`src/rtl/anneal_scheduler.sv`:
```
// Annealing sequencer for the sparse p-bit multiplier array: clear, phased sweeps, sample, handoff.
// Define ANNEAL_SCHEDULER_ABORT_EN to add an abort_i input that cancels a run in flight.
//
// state   | meaning
// IDLE    | waiting for start_i
// CLEAR   | pbit_reset held for CLEAR_CYCLES cycles
// ANNEAL  | one-hot phase enables rotate, bit_shift ramps up to MAX_SHIFT
// SAMPLE  | one settle cycle with all phases off, product captured at its end
// HOLD    | sample_valid presented until the consumer accepts it
module anneal_scheduler #(
  parameter int N_BITS          = 8,
  parameter int N_PHASES        = 5,
  parameter int SWEEPS_PER_STEP = 16,
  parameter int CLEAR_CYCLES    = 2,
  parameter int MAX_SHIFT       = 3
) (
  input  logic                clk,
  input  logic                reset,
  input  logic                start_i,
`ifdef ANNEAL_SCHEDULER_ABORT_EN
  input  logic                abort_i,
`endif
  output logic                pbit_reset_o,
  output logic [N_PHASES-1:0] phase_en_o,
  output logic [1:0]          bit_shift_o,
  input  logic [N_BITS-1:0]   product_i,
  output logic [N_BITS-1:0]   sample_data_o,
  output logic                sample_valid_o,
  input  logic                sample_ready_i,
  output logic                busy_o,
  output logic                done_o
);

  localparam int CLR_W = $clog2(CLEAR_CYCLES + 1);
  localparam int SWP_W = $clog2(SWEEPS_PER_STEP + 1);
  localparam logic [1:0]          MAX_SHIFT_V = 2'(MAX_SHIFT);
  localparam logic [CLR_W-1:0]    CLR_LOAD    = CLR_W'(CLEAR_CYCLES - 1);
  localparam logic [SWP_W-1:0]    SWP_LOAD    = SWP_W'(SWEEPS_PER_STEP - 1);
  localparam logic [N_PHASES-1:0] PHASE_FIRST = N_PHASES'(1);

  typedef enum logic [2:0] {
    S_IDLE,
    S_CLEAR,
    S_ANNEAL,
    S_SAMPLE,
    S_HOLD
  } state_e;

  state_e              state_q;
  logic [CLR_W-1:0]    clear_cnt_q;
  logic [SWP_W-1:0]    sweep_cnt_q;
  logic                pbit_reset_q;
  logic [N_PHASES-1:0] phase_en_q;
  logic [1:0]          bit_shift_q;
  logic [N_BITS-1:0]   sample_data_q;
  logic                sample_valid_q;
  logic                busy_q;
  logic                done_q;
  logic                abort_w;

`ifdef ANNEAL_SCHEDULER_ABORT_EN
  assign abort_w = abort_i;
`else
  assign abort_w = 1'b0;
`endif

  always_ff @(posedge clk) begin
    if (reset) begin
      state_q        <= S_IDLE;
      clear_cnt_q    <= '0;
      sweep_cnt_q    <= '0;
      pbit_reset_q   <= 1'b0;
      phase_en_q     <= '0;
      bit_shift_q    <= '0;
      sample_data_q  <= '0;
      sample_valid_q <= 1'b0;
      busy_q         <= 1'b0;
      done_q         <= 1'b0;
    end else if (abort_w && (state_q == S_CLEAR || state_q == S_ANNEAL ||
                             state_q == S_SAMPLE)) begin
      // sample_data is deliberately left untouched so the last good product survives
      state_q        <= S_IDLE;
      clear_cnt_q    <= '0;
      sweep_cnt_q    <= '0;
      pbit_reset_q   <= 1'b0;
      phase_en_q     <= '0;
      bit_shift_q    <= '0;
      sample_valid_q <= 1'b0;
      busy_q         <= 1'b0;
      done_q         <= 1'b0;
    end else begin
      done_q <= 1'b0;
      case (state_q)
        S_IDLE: begin
          if (start_i) begin
            state_q      <= S_CLEAR;
            pbit_reset_q <= 1'b1;
            busy_q       <= 1'b1;
            clear_cnt_q  <= CLR_LOAD;
          end
        end
        S_CLEAR: begin
          if (clear_cnt_q == '0) begin
            state_q      <= S_ANNEAL;
            pbit_reset_q <= 1'b0;
            phase_en_q   <= PHASE_FIRST;
            sweep_cnt_q  <= SWP_LOAD;
          end else begin
            clear_cnt_q <= clear_cnt_q - CLR_W'(1);
          end
        end
        S_ANNEAL: begin
          if (phase_en_q[N_PHASES-1]) begin
            if (sweep_cnt_q != '0) begin
              sweep_cnt_q <= sweep_cnt_q - SWP_W'(1);
              phase_en_q  <= PHASE_FIRST;
            end else if (bit_shift_q < MAX_SHIFT_V) begin
              // new temperature lands together with phase 0 of the next sweep
              bit_shift_q <= bit_shift_q + 2'd1;
              sweep_cnt_q <= SWP_LOAD;
              phase_en_q  <= PHASE_FIRST;
            end else begin
              state_q    <= S_SAMPLE;
              phase_en_q <= '0;
            end
          end else begin
            phase_en_q <= phase_en_q << 1;
          end
        end
        S_SAMPLE: begin
          state_q        <= S_HOLD;
          sample_data_q  <= product_i;
          sample_valid_q <= 1'b1;
        end
        S_HOLD: begin
          if (sample_ready_i) begin
            state_q        <= S_IDLE;
            sample_valid_q <= 1'b0;
            done_q         <= 1'b1;
            busy_q         <= 1'b0;
            bit_shift_q    <= '0;
          end
        end
        default: begin
          state_q <= S_IDLE;
        end
      endcase
    end
  end

  assign pbit_reset_o   = pbit_reset_q;
  assign phase_en_o     = phase_en_q;
  assign bit_shift_o    = bit_shift_q;
  assign sample_data_o  = sample_data_q;
  assign sample_valid_o = sample_valid_q;
  assign busy_o         = busy_q;
  assign done_o         = done_q;

endmodule

```
`config.mk`:
```
export PLATFORM = asap7
export DESIGN_NAME = anneal_scheduler
export DESIGN_NICKNAME = d
export VERILOG_FILES = /design/src/rtl/anneal_scheduler.sv
export SDC_FILE = /design/constraint.sdc
export NUM_CORES = 1
export LEC_CHECK = 0
export ABC_AREA = 0
export ABC_CLOCK_PERIOD_IN_PS = 510
export BUFFER_PORTS_ARGS = -buffer_cell BUFx2_ASAP7_75t_R
export CELL_PAD_IN_SITES_DETAIL_PLACEMENT = 1
export CELL_PAD_IN_SITES_GLOBAL_PLACEMENT = 2
export CORE_UTILIZATION = 35
export CORNER = WC
export DETAILED_ROUTE_END_ITERATION = 8
export PLACE_DENSITY = 0.9
export SETUP_SLACK_MARGIN = 30.0
export SYNTH_ARGS = -nofsm -noshare
export SYNTH_HDL_FRONTEND = slang
export SYNTH_SLANG_ARGS = --single-unit
```
`constraint.sdc`:
```
# times in ps, capacitances in fF
create_clock -name clk -period 510 [get_ports clk]
set_clock_uncertainty 15 [all_clocks]
set_input_delay 51 -clock clk [delete_from_list [all_inputs] [get_ports clk]]
set_output_delay 51 -clock clk [all_outputs]
set_load 1 [all_outputs]
```
`asap7_excerpts/config.mk`:
```
# From asap7/config.mk (excerpt)
# The design's config.mk overrides what is set with ?=.
export DONT_USE_CELLS          = *x1p*_ASAP7* *xp*_ASAP7*
export DONT_USE_CELLS          += SDF* ICG*
export IO_PLACER_H             ?= M4
export IO_PLACER_V             ?= M5
export PLACE_DENSITY ?= 0.60
export MIN_ROUTING_LAYER       ?= M2
export MIN_CLK_ROUTING_LAYER   ?= M4
export MAX_ROUTING_LAYER       ?= M7
```
`asap7_excerpts/tech.lef`:
```
# From asap7/lef/asap7_tech_1x_201209.lef (excerpt)
LAYER M2
  TYPE ROUTING ;
  DIRECTION HORIZONTAL ;
  WIDTH 0.018 ;
  PITCH 0.045 0.036 ;
END M2
LAYER M3
  TYPE ROUTING ;
  DIRECTION VERTICAL ;
  PITCH 0.036 ;
  WIDTH 0.018 ;
END M3
LAYER M4
  TYPE ROUTING ;
  DIRECTION HORIZONTAL ;
  PITCH 0.048 ;
  WIDTH 0.024 ;
END M4
LAYER M5
  TYPE ROUTING ;
  DIRECTION VERTICAL ;
  PITCH 0.048 ;
  WIDTH 0.024 ;
END M5
LAYER M6
  TYPE ROUTING ;
  DIRECTION HORIZONTAL ;
  PITCH 0.064 ;
  WIDTH 0.032 ;
END M6
LAYER M7
  TYPE ROUTING ;
  DIRECTION VERTICAL ;
  PITCH 0.064 ;
  WIDTH 0.032 ;
  TYPE ROUTING ;
  DIRECTION VERTICAL ;
END M7
# From asap7/lef/asap7sc7p5t_28_R_1x_220121a.lef (excerpt)
SITE asap7sc7p5t
  CLASS CORE ;
  SIZE 0.054 BY 0.270 ;
END asap7sc7p5t
```
`asap7_excerpts/setRC.tcl`:
```
# From asap7/setRC.tcl (excerpt)
# Resistance in kohm and capacitance in fF, per um of wire. Final timing uses extracted values instead.
set_layer_rc -layer M2 -resistance 4.62311E-02 -capacitance 1.84542E-01
set_layer_rc -layer M3 -resistance 3.63251E-02 -capacitance 1.53955E-01
set_layer_rc -layer M4 -resistance 2.03083E-02 -capacitance 1.89434E-01
set_layer_rc -layer M5 -resistance 1.93005E-02 -capacitance 1.71593E-01
set_layer_rc -layer M6 -resistance 1.18619E-02 -capacitance 1.76146E-01
set_layer_rc -layer M7 -resistance 1.25311E-02 -capacitance 1.47030E-01
set_wire_rc -signal -resistance 3.23151E-02 -capacitance 1.73323E-01
set_wire_rc -clock -resistance 5.13971E-02 -capacitance 1.44549E-01
```
`asap7_excerpts/cells.lib`:
```
/* Excerpt of the cell library that the flow read, with its values unchanged. Cells: for some kinds
   of gate, the type with the most instances after synthesis of run 1. Some cells of the worst setup
   path after synthesis of run 1 are included. Delay tables are given for some arcs of that path,
   cut to the rows and columns near its slews and loads. Of an arc's conditions, only those that set
   its delay on the path are kept. The other tables are samples, cut to their first index points.
   All files have the units and conditions of the first. Other cells, attributes and tables are
   omitted. */
/* asap7/lib/NLDM/asap7sc7p5t_INVBUF_RVT_SS_nldm_220122.lib.gz */
library (asap7sc7p5t_INVBUF_RVT_SS_nldm_211120) {
  delay_model : table_lookup;
  capacitive_load_unit (1,ff);
  leakage_power_unit : "1pW";
  time_unit : "1ps";
  voltage_unit : "1V";
  input_threshold_pct_fall : 50;
  input_threshold_pct_rise : 50;
  nom_temperature : 100;
  nom_voltage : 0.63;
  output_threshold_pct_fall : 50;
  output_threshold_pct_rise : 50;
  slew_lower_threshold_pct_fall : 10;
  slew_lower_threshold_pct_rise : 10;
  slew_upper_threshold_pct_fall : 90;
  slew_upper_threshold_pct_rise : 90;
  operating_conditions (PVT_0P63V_100C) {
    process : 1;
    temperature : 100;
    voltage : 0.63;
  }
  lu_table_template (delay_template_7x7_x1) {
    variable_1 : input_net_transition;
    variable_2 : total_output_net_capacitance;
  }
  cell (BUFx3_ASAP7_75t_R) {
    area : 0.08748;
    pin (Y) {
      direction : output;
      function : "A";
      timing () {
        related_pin : "A";
        timing_sense : positive_unate;
        timing_type : combinational;
        cell_rise (delay_template_7x7_x1) {
          index_1 ("10, 20");
          index_2 ("1.44, 2.88");
          values ( \
            "23.3848, 27.1437", \
            "27.1431, 30.8771" \
          );
        }
      }
    }
    pin (A) {
      direction : input;
      capacitance : 0.587707;
    }
  }
  cell (INVx1_ASAP7_75t_R) {
    area : 0.04374;
    leakage_power () {
      value : 707.158;
    }
    pin (Y) {
      direction : output;
      function : "!A";
    }
    pin (A) {
      direction : input;
      capacitance : 0.578766;
    }
  }
}
/* asap7/lib/NLDM/asap7sc7p5t_OA_RVT_SS_nldm_211120.lib.gz */
library (asap7sc7p5t_OA_RVT_SS_nldm_211120) {
  lu_table_template (delay_template_7x7_x1) {
    variable_1 : input_net_transition;
    variable_2 : total_output_net_capacitance;
  }
  cell (OA211x2_ASAP7_75t_R) {
    area : 0.11664;
    pin (Y) {
      direction : output;
      function : "(A1 * B * C) + (A2 * B * C)";
      timing () {
        related_pin : "B";
        timing_sense : positive_unate;
        timing_type : combinational;
        when : "(A1 * !A2 * C)";
        cell_rise (delay_template_7x7_x1) {
          index_1 ("5, 10, 20, 40");
          index_2 ("1.44, 2.88");
          values ( \
            "38.8606, 45.3558", \
            "40.259, 46.7814", \
            "42.9015, 49.4173", \
            "48.0849, 54.5806" \
          );
        }
      }
    }
    pin (A1) {
      direction : input;
      capacitance : 0.452518;
    }
    pin (A2) {
      direction : input;
      capacitance : 0.481403;
    }
    pin (B) {
      direction : input;
      capacitance : 0.364942;
    }
    pin (C) {
      direction : input;
      capacitance : 0.375156;
    }
  }
  cell (OA21x2_ASAP7_75t_R) {
    area : 0.10206;
    pin (Y) {
      direction : output;
      function : "(A1 * B) + (A2 * B)";
      timing () {
        related_pin : "A2";
        timing_sense : positive_unate;
        timing_type : combinational;
        cell_rise (delay_template_7x7_x1) {
          index_1 ("40, 80");
          index_2 ("1.44, 2.88");
          values ( \
            "40.7443, 46.4653", \
            "50.5105, 56.3339" \
          );
        }
      }
    }
    pin (A1) {
      direction : input;
      capacitance : 0.513005;
    }
    pin (A2) {
      direction : input;
      capacitance : 0.542924;
    }
    pin (B) {
      direction : input;
      capacitance : 0.531608;
    }
  }
}
/* asap7/lib/NLDM/asap7sc7p5t_SEQ_RVT_SS_nldm_220123.lib */
library (asap7sc7p5t_SEQ_RVT_SS_nldm_220123) {
  lu_table_template (delay_template_7x7) {
    variable_1 : input_net_transition;
    variable_2 : total_output_net_capacitance;
  }
  power_lut_template (passive_power_template_7x1) {
    variable_1 : input_transition_time;
  }
  cell (DFFHQNx1_ASAP7_75t_R) {
    area : 0.2916;
    leakage_power () {
      value : 3148.24;
    }
    pin (QN) {
      direction : output;
      function : "IQN";
      timing () {
        related_pin : "CLK";
        timing_sense : non_unate;
        timing_type : rising_edge;
        cell_rise (delay_template_7x7) {
          index_1 ("5, 10, 20");
          index_2 ("2.88, 5.76, 11.52");
          values ( \
            "89.0468, 110.158, 148.157", \
            "90.8545, 111.962, 149.964", \
            "94.5251, 115.641, 153.635" \
          );
        }
      }
    }
    pin (CLK) {
      direction : input;
      capacitance : 0.446638;
      internal_power () {
        when : "(!D * !QN)";
        fall_power (passive_power_template_7x1) {
          index_1 ("5, 10");
          values ( \
            "0.451302, 0.449199" \
          );
        }
      }
    }
    pin (D) {
      direction : input;
      capacitance : 0.524726;
    }
    ff (IQN,IQNN) {
      clocked_on : "CLK";
      next_state : "!D";
    }
  }
}
/* asap7/lib/NLDM/asap7sc7p5t_SIMPLE_RVT_SS_nldm_211120.lib.gz */
library (asap7sc7p5t_SIMPLE_RVT_SS_nldm_211120) {
  lu_table_template (delay_template_7x7_x1) {
    variable_1 : input_net_transition;
    variable_2 : total_output_net_capacitance;
  }
  power_lut_template (power_template_7x7_x1) {
    variable_1 : input_transition_time;
    variable_2 : total_output_net_capacitance;
  }
  cell (AND3x1_ASAP7_75t_R) {
    area : 0.08748;
    pin (Y) {
      direction : output;
      function : "(A * B * C)";
      timing () {
        related_pin : "C";
        timing_sense : positive_unate;
        timing_type : combinational;
        cell_rise (delay_template_7x7_x1) {
          index_1 ("40, 80");
          index_2 ("1.44, 2.88");
          values ( \
            "47.1267, 57.3482", \
            "53.3992, 63.8947" \
          );
        }
      }
    }
    pin (A) {
      direction : input;
      capacitance : 0.548668;
    }
    pin (B) {
      direction : input;
      capacitance : 0.511133;
    }
    pin (C) {
      direction : input;
      capacitance : 0.510343;
    }
  }
  cell (AND4x1_ASAP7_75t_R) {
    area : 0.10206;
    pin (Y) {
      direction : output;
      function : "(A * B * C * D)";
      timing () {
        related_pin : "D";
        timing_sense : positive_unate;
        timing_type : combinational;
        cell_rise (delay_template_7x7_x1) {
          index_1 ("40, 80");
          index_2 ("2.88, 5.76");
          values ( \
            "67.2258, 86.797", \
            "73.0476, 92.7274" \
          );
        }
      }
    }
    pin (A) {
      direction : input;
      capacitance : 0.553061;
    }
    pin (B) {
      direction : input;
      capacitance : 0.510941;
    }
    pin (C) {
      direction : input;
      capacitance : 0.507309;
    }
    pin (D) {
      direction : input;
      capacitance : 0.526481;
    }
  }
  cell (NAND2x1_ASAP7_75t_R) {
    area : 0.08748;
    leakage_power () {
      value : 1019.9;
    }
    pin (Y) {
      direction : output;
      function : "(!A) + (!B)";
      internal_power () {
        related_pin : "B";
        rise_power (power_template_7x7_x1) {
          index_1 ("5, 10");
          index_2 ("0.72, 1.44");
          values ( \
            "0.154834, 0.159677", \
            "0.148475, 0.154539" \
          );
        }
      }
    }
    pin (A) {
      direction : input;
      capacitance : 0.924899;
    }
    pin (B) {
      direction : input;
      capacitance : 0.924444;
    }
  }
  cell (OR3x1_ASAP7_75t_R) {
    area : 0.08748;
    pin (Y) {
      direction : output;
      function : "(A) + (B) + (C)";
      timing () {
        related_pin : "B";
        timing_sense : positive_unate;
        timing_type : combinational;
        cell_rise (delay_template_7x7_x1) {
          index_1 ("40, 80");
          index_2 ("0.72, 1.44, 2.88");
          values ( \
            "31.0905, 36.0823, 45.5107", \
            "38.9931, 43.9924, 53.4886" \
          );
        }
      }
    }
    pin (A) {
      direction : input;
      capacitance : 0.549179;
    }
    pin (B) {
      direction : input;
      capacitance : 0.510903;
    }
    pin (C) {
      direction : input;
      capacitance : 0.511424;
    }
  }
}
```
* Use of the excerpt's cells after synthesis of run 1 *
cells by type
  cell              count  total area (µm²)
  INVx1             30     1.312
  DFFHQNx1          29     8.456
  NAND2x1           19     1.662
  OA211x2           13     1.516
  OA21x2            12     1.225
  OR3x1             10     0.875
  AND3x1            8      0.700
  AND4x1            1      0.102
  BUFx3             1      0.087
  other types (16)  58     5.934
  all cells         181    21.870

* Worst setup path after synthesis of run 1, arc by arc *
OpenSTA, ideal clock, no wires.

start of the path
  path kind = flip-flop to flip-flop
  launch clock arrival = 0.0 ps

arcs
  cell      timing arc  edges         slew at the input (ps)  load (fF)  arc delay (ps)  arrival at the output (ps)
  DFFHQNx1  CLK -> QN   rise -> rise  0.0                     3.40       91.1            91.1
  AND3x1    C -> Y      rise -> rise  65.8                    2.48       58.7            149.8
  AND4x1    D -> Y      rise -> rise  44.9                    2.95       68.4            218.2
  OR3x1     B -> Y      rise -> rise  53.9                    2.50       45.8            264.0
  OA21x2    A2 -> Y     rise -> rise  41.2                    0.36       36.8            300.8
  OA211x2   B -> Y      rise -> rise  12.2                    0.59       37.0            337.8
  BUFx3     A -> Y      rise -> rise  16.9                    0.52       23.6            361.4

end of the path
  arrival = 361.4 ps
  data required time = 467.7 ps
  setup slack = 106.3 ps

==> results by group, run 1 <==
Cells and area
  – Post-layout util: 0.431
  – Area Growth Syn to Fin: 16.6%
  – Diodes inserted: 0
  – Final Cell Area: 25.5 sq um
  – Final-stage net count: 222
  – Most frequent cells in the layout: BUFx2 (47), INVx1 (30), DFFHQNx1 (29)
  – Non-filler cells, final: 267
  – Fraction of layout cells with a size suffix above 1: 0.427
  – Most common cell after layout, fill and taps aside: BUFx2

Clock tree
  – Post-CTS Resized: 0
  – Clk pin slew, worst setup/hold paths: 45 ps
  – Inserted Clock Buffers: 5
  – CTS HTree Levels: 2
  – Worst-Skew Late Latency: 77 ps
  – Max clock buf depth: 2
  – Clock Tree Root: BUFx2
  – Sink Count: 29
  – TritonCTS clock tree: done

Route
  – DRT Pass-1 Iters: 3
  – DR iter-0 viols: 13
  – Wire per inst: 1.48 um
  – Via count: 1503
  – Antenna violation net count after detailed routing: 0
  – M3 Routed Length: 173 um
  – Detailed Route WL: 395 um
  – Wire length on M2: 174 um
  – M4 WL post-DR: 32 um
  – Highest Signal Layer: M5
  – DRC violations left: 0
  – Vias per cell: 5.63

Global route
  – Total track usage: 0.0496
  – Grt ovf: 0
  – Vias in the first global route: 1451
  – Pin count of the biggest net entering global routing: 21
  – First-pass GRT wire length: 625 um

Floorplan
  – Initial Utilization: 0.369
  – Die Wd: 9.90 um
  – Row count: 28
  – Vert. Die Dim: 9.90 um
  – Core Area: 59.2 sq um
  – IO Count: 31
  – Die area: 98.1 sq um

Synth
  – Largest cells by area after synthesis: DFFHQNx1 (39%), NAND2x1 (7.6%), OA211x2 (6.9%), INVx1 (6.0%), OA21x2 (5.6%)
  – Per-instance average area after synthesis: 0.121 sq um
  – Sequential share of the synthesized area: 0.387
  – Post-synthesis register bit count: 29
  – Syn_nets: 193
  – Primary FF master, synth: DFFHQNx1
  – Post-Synthesis Cells: 181
  – Yosys top cell area share: 0.387
  – Post-synthesis cell type count: 25
  – YS warnings: 1
  – Asr flop ratio synth: 0
  – Largest area contributor in the netlist: DFFHQNx1
  – Synth Cell Area: 21.9 sq um

STA
  – RSZ-0062 raised after global routing: no
  – Min Hold Slack: 19.1 ps
  – Final Setup Violations: 0
  – Sum of negative setup slack: 0 ps
  – Crit path time final: 446 ps
  – Final worst-path cycle share: 0.874
  – Slew headroom: 0.281
  – Fmax: 2240 MHz
  – Final Hold Fails: 0
  – Slew Viols, Final: 0
  – Worst-Margin Slew: 230 ps
  – Fin worst setup slack: 64.1 ps

Pwr
  – Leak: 327 nW
  – Max VDD drop: 1.30 mV
  – PwrDens: 7580 nW/um^2
  – Pwr Total: 0.193 mW

Critical path
  – Setup crit start kind: flop
  – RR Startpoint: state_q[0]
  – CP Data Required Time: 567 ps
  – Max stage delay on crit path: 152 ps
  – R2R Path End: sweep_cnt_q[1]
  – CP Cell Sequence: INVx8, OR3x1, OR3x1, OR3x1, OA211x2
  – Cell family with most CP delay: simple AND/OR/NAND/NOR gates
  – Register-to-Register Path Depth: 5
  – Worst setup path startpoint: state_q[0]
  – Worst path bufs/invs: 1
  – Worst path arrival time: 503 ps
  – Setup crit end kind: flop
  – CP most frequent cell: OR3x1
  – Reg2Reg Setup Slack: 64 ps
  – Crit path max fanout: 10
  – Crit Path Class: flop to flop
  – Slowest CP cell: DFFHQNx1

Min path
  – Hold Crit Depth: 3
  – Hold endpoint: bit_shift_o[0]
  – HP Start: reset
  – Hold Crit Class: input port to flop

Placed design
  – Setup WS pre-CTS: 72.4 ps
  – RD Place Congestion: 0.495
  – Placed cell area: 24.0 sq um
  – # port buffers: 30
  – Post-Place Cells: 248
  – Dpl hpwl: 284 um

Job
  – Max-cap violations: 0

Run status
  – Outcome: completed
[power by group]
group	internal [mW]	total (mW)	switching (mW)
clock network	0.0155	0.0347	0.0191
registers	0.0713	0.0849	0.0136
logic	0.0369	0.0736	0.0365
total	0.124	0.193	0.0692
[kinds of logic after synthesis]
logic type | synth area share
AOI/OAI and AO/OA | 0.234
and+or+nand+nor | 0.231
buffers and inverters | 0.148
DFF | 0.387
[layer usage]
| metal | GRT usage | vias up |
|---|---|---|
| M6 | 0 | 0 |
| M4 | 0.0236 | 16 |
| M5 | 0.0237 | 0 |
| M3 | 0.0838 | 55 |
| M7 | 0 | - |
| M1 | - | 639 |
| M2 | 0.114 | 793 |
[how the worst max path moves through the flow]
stage | end | cells after the start
after floorplan | sweep_cnt_q[2] | 6
after global placement | sweep_cnt_q[1] | 5
after detailed placement | sweep_cnt_q[1] | 5
after CTS | sweep_cnt_q[1] | 5
after global routing | sweep_cnt_q[1] | 5
final | sweep_cnt_q[1] | 5
[state kept, by name, indices dropped and copies added (netlist names)]
register        flops
sample_data_o       8
phase_en_o          5
sweep_cnt_q         5
state_q             3
bit_shift_o         2
clear_cnt_q         2
busy_o              1
done_o              1
pbit_reset_o        1
sample_valid_o      1
[synth_stat cells, types with 2 or more instances]
cell type	count
AOI211x1	2
AOI21x1	4
INVx1	30
OR3x1	10
OA21x2	12
OAI21x1	4
DFFHQNx1	29
OR2x2	3
NOR2x1	5
AND2x2	9
AND3x1	8
NAND2x1	19
OA211x2	13
AO21x1	4
OAI22x1	4
BUFx2	16
[cell type report]
type / count / area, sq um
clock buffers: 6 / 0.569
clock inverters: 2 / 0.146
fillers: 398 / 33.7
inverters: 31 / 1.46
multi-input cells: 101 / 10.2
flip-flops and latches: 29 / 8.46
well taps: 56 / 1.63
repair buffers: 42 / 3.06
[tightest hold or removal path: cells and delay by family]
kind | cells | cell delay (ps)
buffers and inverters | 2 | 64
AO/OA/AOI/OAI | 1 | 20
[repair_timing]
item                      in CTS  in global routing
hold endpoints to repair       7                  8
setup buffers                  0                  0
hold buffers                   3                  8
Note: power is estimated with default switching activity, not from simulation.
==> run 2, diff against run 1 <==
Settings changed: ABC_AREA 0 to 1.
==> results by group, run 2 <==
Run status
  – Outcome: completed

Route
  – DR iter-0 viols: 33
  – Detailed Route WL: 410 um
  – Wire per inst: 1.44 um
  – Via count: 1520
  – Vias per cell: 5.35
  – Antenna violation net count after detailed routing: 0
  – DRT Pass-1 Iters: 3
  – DRC violations left: 0

Placed design
  – Placed cell area: 25.9 sq um
  – RD Place Congestion: 0.535
  – # port buffers: 30
  – Dpl hpwl: 314 um
  – Setup WS pre-CTS: 68.7 ps

Synth
  – Post-Synthesis Cells: 184
  – Post-synthesis register bit count: 29
  – Primary FF master, synth: DFFHQNx1
  – Post-synthesis cell type count: 19
  – Sequential share of the synthesized area: 0.375
  – Asr flop ratio synth: 0
  – Largest area contributor in the netlist: DFFHQNx1
  – YS warnings: 1
  – Largest cells by area after synthesis: DFFHQNx1 (37%), OA21x2 (8.1%), INVx1 (7.0%), AOI21x1 (6.7%), NOR2x1 (6.6%)
  – Syn_nets: 196
  – Per-instance average area after synthesis: 0.123 sq um
  – Yosys top cell area share: 0.375
  – Top-count cell post-synth: INVx1
  – Synth Cell Area: 22.6 sq um
  – Synth top cells by count: INVx1 (36), DFFHQNx1 (29), OA21x2 (18)

Cells and area
  – Most common cell after layout, fill and taps aside: BUFx2
  – Diodes inserted: 0
  – Multi-input combinational cell area: 11.8 sq um
  – Most frequent cells in the layout: BUFx2 (47), INVx1 (36), DFFHQNx1 (29)
  – Final Cell Area: 27.1 sq um
  – Fraction of layout cells with a size suffix above 1: 0.358
  – Area Growth Syn to Fin: 20.3%
  – Register area: 8.46 sq um
  – Final-stage net count: 238
  – # fillers: 421
  – Max reg flops: 8

Critical path
  – Crit path max fanout: 7
  – Worst path bufs/invs: 1
  – Reg2Reg Setup Slack: 67 ps
  – CP Data Required Time: 548 ps
  – WP depth: 6
  – Max stage delay on crit path: 132 ps
  – Slowest CP cell: DFFHQNx1
  – Crit Path Class: flop to flop
  – CP Cell Sequence: NAND2x2, NOR2x2, NAND3x1, BUFx2, NAND3x1, AOI21x1
  – Worst path arrival time: 481 ps
  – Setup crit start kind: flop
  – Cell family with most CP delay: simple AND/OR/NAND/NOR gates
  – CP most frequent cell: NAND3x1
  – Register-to-Register Path Depth: 6
  – Setup crit end kind: flop

Min path
  – Hold Crit Depth: 2
  – Hold Crit Class: input port to flop

Clock tree
  – Sink Count: 29
  – Inserted Clock Buffers: 5
  – Max clock buf depth: 2
  – Clock Tree Root: BUFx2
  – CTS HTree Levels: 2
  – Post-CTS Setup Inserts: 0
  – Clk pin slew, worst setup/hold paths: 45 ps
  – Worst-Skew Late Latency: 75 ps
  – TritonCTS clock tree: done

Pwr
  – PwrDens: 7960 nW/um^2
  – Max VDD drop: 1.42 mV
  – Cell internal pwr: 0.129 mW
  – Switch share: 0.401
  – Leak: 334 nW
  – Register share of total power: 0.386
  – Clk network pwr share: 0.137
  – Combinational power share: 0.477
  – Sw power: 0.0868 mW

Floorplan
  – IO Count: 31
  – Row count: 29
  – Vert. Die Dim: 10.0 um
  – Die Wd: 10.0 um
  – Die area: 101 sq um
  – Core Area: 62.6 sq um
  – Initial Utilization: 0.360

STA
  – Final Hold Fails: 0
  – RSZ-0062 raised after global routing: no
  – Slew headroom: 0.393
  – Sum of negative setup slack: 0 ps
  – Worst-Margin Slew: 194 ps
  – Fmax: 2260 MHz
  – Crit path time final: 443 ps
  – Fin worst setup slack: 66.8 ps
  – Final Setup Violations: 0
  – Final worst-path cycle share: 0.869
  – Slew Viols, Final: 0

Global route
  – Total track usage: 0.0538
  – Vias in the first global route: 1608
  – Grt ovf: 0
  – First-pass GRT wire length: 684 um
  – Pin count of the biggest net entering global routing: 19

Job
  – Max-cap violations: 0
## run 2: timing repair
item	CTS	global route
endpoints found under the hold margin	9	0
hold buffers	9	0
resized for setup	0	0
## run 2: power groups by stage
stage	Clock, mW	Sequential, mW	Combinational [mW]
detailed placement	0	0.0860	0.103
global route	0.0318	0.0842	0.109
CTS	0.0303	0.0835	0.104
finish	0.0296	0.0833	0.103
floorplan	0	0.0821	0.0936
global placement	0	0.0858	0.102
## run 2: kinds of logic (layout without fill, tap and decap cells)
family	after synthesis	after routing	share of synthesized area
DFF	29	29	0.375
buffers and inverters	43	85	0.103
and+or+nand+nor	64	64	0.300
AOI/OAI and AO/OA	48	48	0.222
## run 2: metal layers
metal	up-vias	wire length (um)	global-route usage
M6	0	0	0
M5	0	21	0.0260
M3	50	198	0.107
M7	-	0	0
M4	23	24	0.0224
M2	785	165	0.108
M1	662	-	-
## run 2: worst reg2reg max path: stages (launching register included)
cell	delay, ps
DFFHQNx1	132
NAND2x2	52
NOR2x2	49
NAND3x1	74
BUFx2	59
NAND3x1	22
AOI21x1	20
## run 2: area by class of cell
type / count / area share
Timing Repair Buffer: 41 / 0.110
Multi-Input combinational cell: 112 / 0.434
Sequential cell: 29 / 0.312
Inverter: 37 / 0.0613
Clock buffer: 7 / 0.0204
Tap cell: 58 / 0.0623
## run 2: path summary, 6_finish.rpt
path | to | start
setup / recovery | sweep_cnt_q[2] | state_q[2]
hold / removal | bit_shift_o[0] | reset
setup reg to reg | sweep_cnt_q[2] | state_q[2]
hold reg to reg | busy_o | busy_o
## run 2: metrics by stage
step,hold slack (ps),util,cells,power (mW)
after global placement,64.1,0.414,268,0.188
after detailed placement,68.1,0.414,268,0.189
after floorplan,39.9,-,184,0.176
after CTS,6.14,0.434,284,0.218
final,6.50,0.434,284,0.216
after global routing,6.44,0.434,284,0.225
==> run 3, diff against run 2 <==
Settings changed: ABC_CLOCK_PERIOD_IN_PS 510 to 380, CORE_UTILIZATION 35 to 32, PLACE_DENSITY 0.9 to not set, PLACE_DENSITY_LB_ADDON set to 0.1.
Clock period 510 ps to 380 ps, I/O delays scaled along.
==> results by group, run 3 (same netlist as run 2, synthesis figures left out) <==
Critical path
  – Register-to-Register Path Depth: 7
  – CP most frequent cell: BUFx6f
  – Crit Path Class: flop to flop
  – Worst path bufs/invs: 2
  – Cell family with most CP delay: simple AND/OR/NAND/NOR gates
  – Crit path max fanout: 7
  – WP depth: 7
  – Max stage delay on crit path: 115 ps
  – Worst path arrival time: 412 ps
  – Slowest CP cell: DFFHQNx1
  – CP Cell Sequence: NAND2x2, NOR2x2, BUFx6f, NAND3x2, BUFx6f, NAND3x1, AOI21x1
  – CP Data Required Time: 416 ps
  – Setup crit start kind: flop
  – Setup crit end kind: flop

Route
  – Wire per inst: 1.44 um
  – M4 WL post-DR: 25 um
  – Via count: 1750
  – DRT Pass-1 Iters: 3
  – DRC violations left: 0
  – Antenna violation net count after detailed routing: 0
  – Detailed Route WL: 476 um
  – DR iter-0 viols: 21
  – Wire length on M2: 195 um
  – M3 Routed Length: 233 um
  – Vias per cell: 5.29

Cells and area
  – Most frequent cells in the layout: BUFx2 (75), INVx1 (33), DFFHQNx1 (29)
  – Non-filler cells, final: 331
  – Diodes inserted: 0
  – Most common cell after layout, fill and taps aside: BUFx2
  – Final-stage net count: 282
  – Max reg flops: 8
  – Area Growth Syn to Fin: 42.0%
  – Fraction of layout cells with a size suffix above 1: 0.506
  – Final Cell Area: 32.0 sq um

Clock tree
  – Max clock buf depth: 2
  – Inserted Clock Buffers: 5
  – Clk pin slew, worst setup/hold paths: 52 ps
  – Clock Tree Root: BUFx2
  – Worst-Skew Late Latency: 77 ps
  – TritonCTS clock tree: done
  – CTS HTree Levels: 2
  – Sink Count: 29

STA
  – Slew Viols, Final: 0
  – Crit path time final: 377 ps
  – Slew headroom: 0.369
  – Sum of negative setup slack: 0 ps
  – Worst-Margin Slew: 202 ps
  – Fmax: 2660 MHz
  – Final Hold Fails: 0
  – RSZ-0062 raised after global routing: yes
  – Final Setup Violations: 0
  – Final worst-path cycle share: 0.991
  – Fin worst setup slack: 3.47 ps

Floorplan
  – Vert. Die Dim: 10.4 um
  – Initial Utilization: 0.335
  – IO Count: 31
  – Die area: 108 sq um
  – Die Wd: 10.4 um
  – Core Area: 67.4 sq um
  – Row count: 30

Global route
  – First-pass GRT wire length: 804 um
  – Grt ovf: 0
  – Pin count of the biggest net entering global routing: 19
  – Total track usage: 0.0576
  – Vias in the first global route: 1879

Pwr
  – Leak: 439 nW
  – Max VDD drop: 2.03 mV
  – Pwr Total: 0.359 mW
  – PwrDens: 11200 nW/um^2

Placed design
  – # port buffers: 30
  – Setup WS pre-CTS: -24.4 ps
  – RD Place Congestion: 0.485
  – Dpl hpwl: 356 um
  – Placed cell area: 28.0 sq um
  – Post-Place Cells: 293

Min path
  – Hold Crit Depth: 3
  – Hold Crit Class: input port to flop

Run status
  – Outcome: completed

Job
  – Max-cap violations: 0
[run 3: cell types whose count changed in the layout (fill, tap and decap cells not counted), sizes merged]
cell,change
BUF,+43
AOI21,+1
INV,+1
[run 3: final timing paths]
path	start	endpoint	slack, ps
min reg2reg	busy_o	busy_o	64
max	state_q[2]	sweep_cnt_q[1]	3
min	reset	clear_cnt_q[0]	14
max reg2reg	state_q[2]	sweep_cnt_q[1]	3
[run 3: layout make-up]
cell class,count,area (sq um)
clock buffers,7,0.685
clock inverters,1,0.102
fillers,487,35.3
inverters,37,1.74
multi-input cells,113,12.6
flip-flops and latches,29,8.46
well taps,60,1.75
repair buffers,84,6.68
[run 3: stage by stage]
| step | util | hold slack (ps) |
|---|---|---|
| detailed placement | 0.416 | 66.1 |
| global placement | 0.416 | 63.6 |
| CTS | 0.471 | 12.2 |
| floorplan | - | 26.9 |
| global route | 0.475 | 11.5 |
| finish | 0.475 | 14.0 |
[run 3: report_power, final]
part | switching, mW | internal, mW
Sequential | 0.0108 | 0.0980
Combinational | 0.101 | 0.0974
Clock | 0.0269 | 0.0242
[run 3: worst min-delay path: stages]
cell and delay, ps:
BUFx2 21, BUFx2 53, AOI21x1 22
[run 3: timing repair]
action	in CTS	in global routing
setup buffers	10	1
gates resized for setup	21	7
pin swaps	13	9
hold buffers	18	0
setup endpoints to repair	29	27
endpoints found under the hold margin	11	0
cloned	1	0
[run 3: layer usage]
layer | global-route usage | vias to the layer above | share of wire
M1 | - | 752 | -
M2 | 0.118 | 934 | 0.41
M3 | 0.114 | 42 | 0.49
M4 | 0.0237 | 22 | 0.053
M5 | 0.0246 | 0 | 0.046
M6 | 0 | 0 | 0
M7 | 0 | - | 0
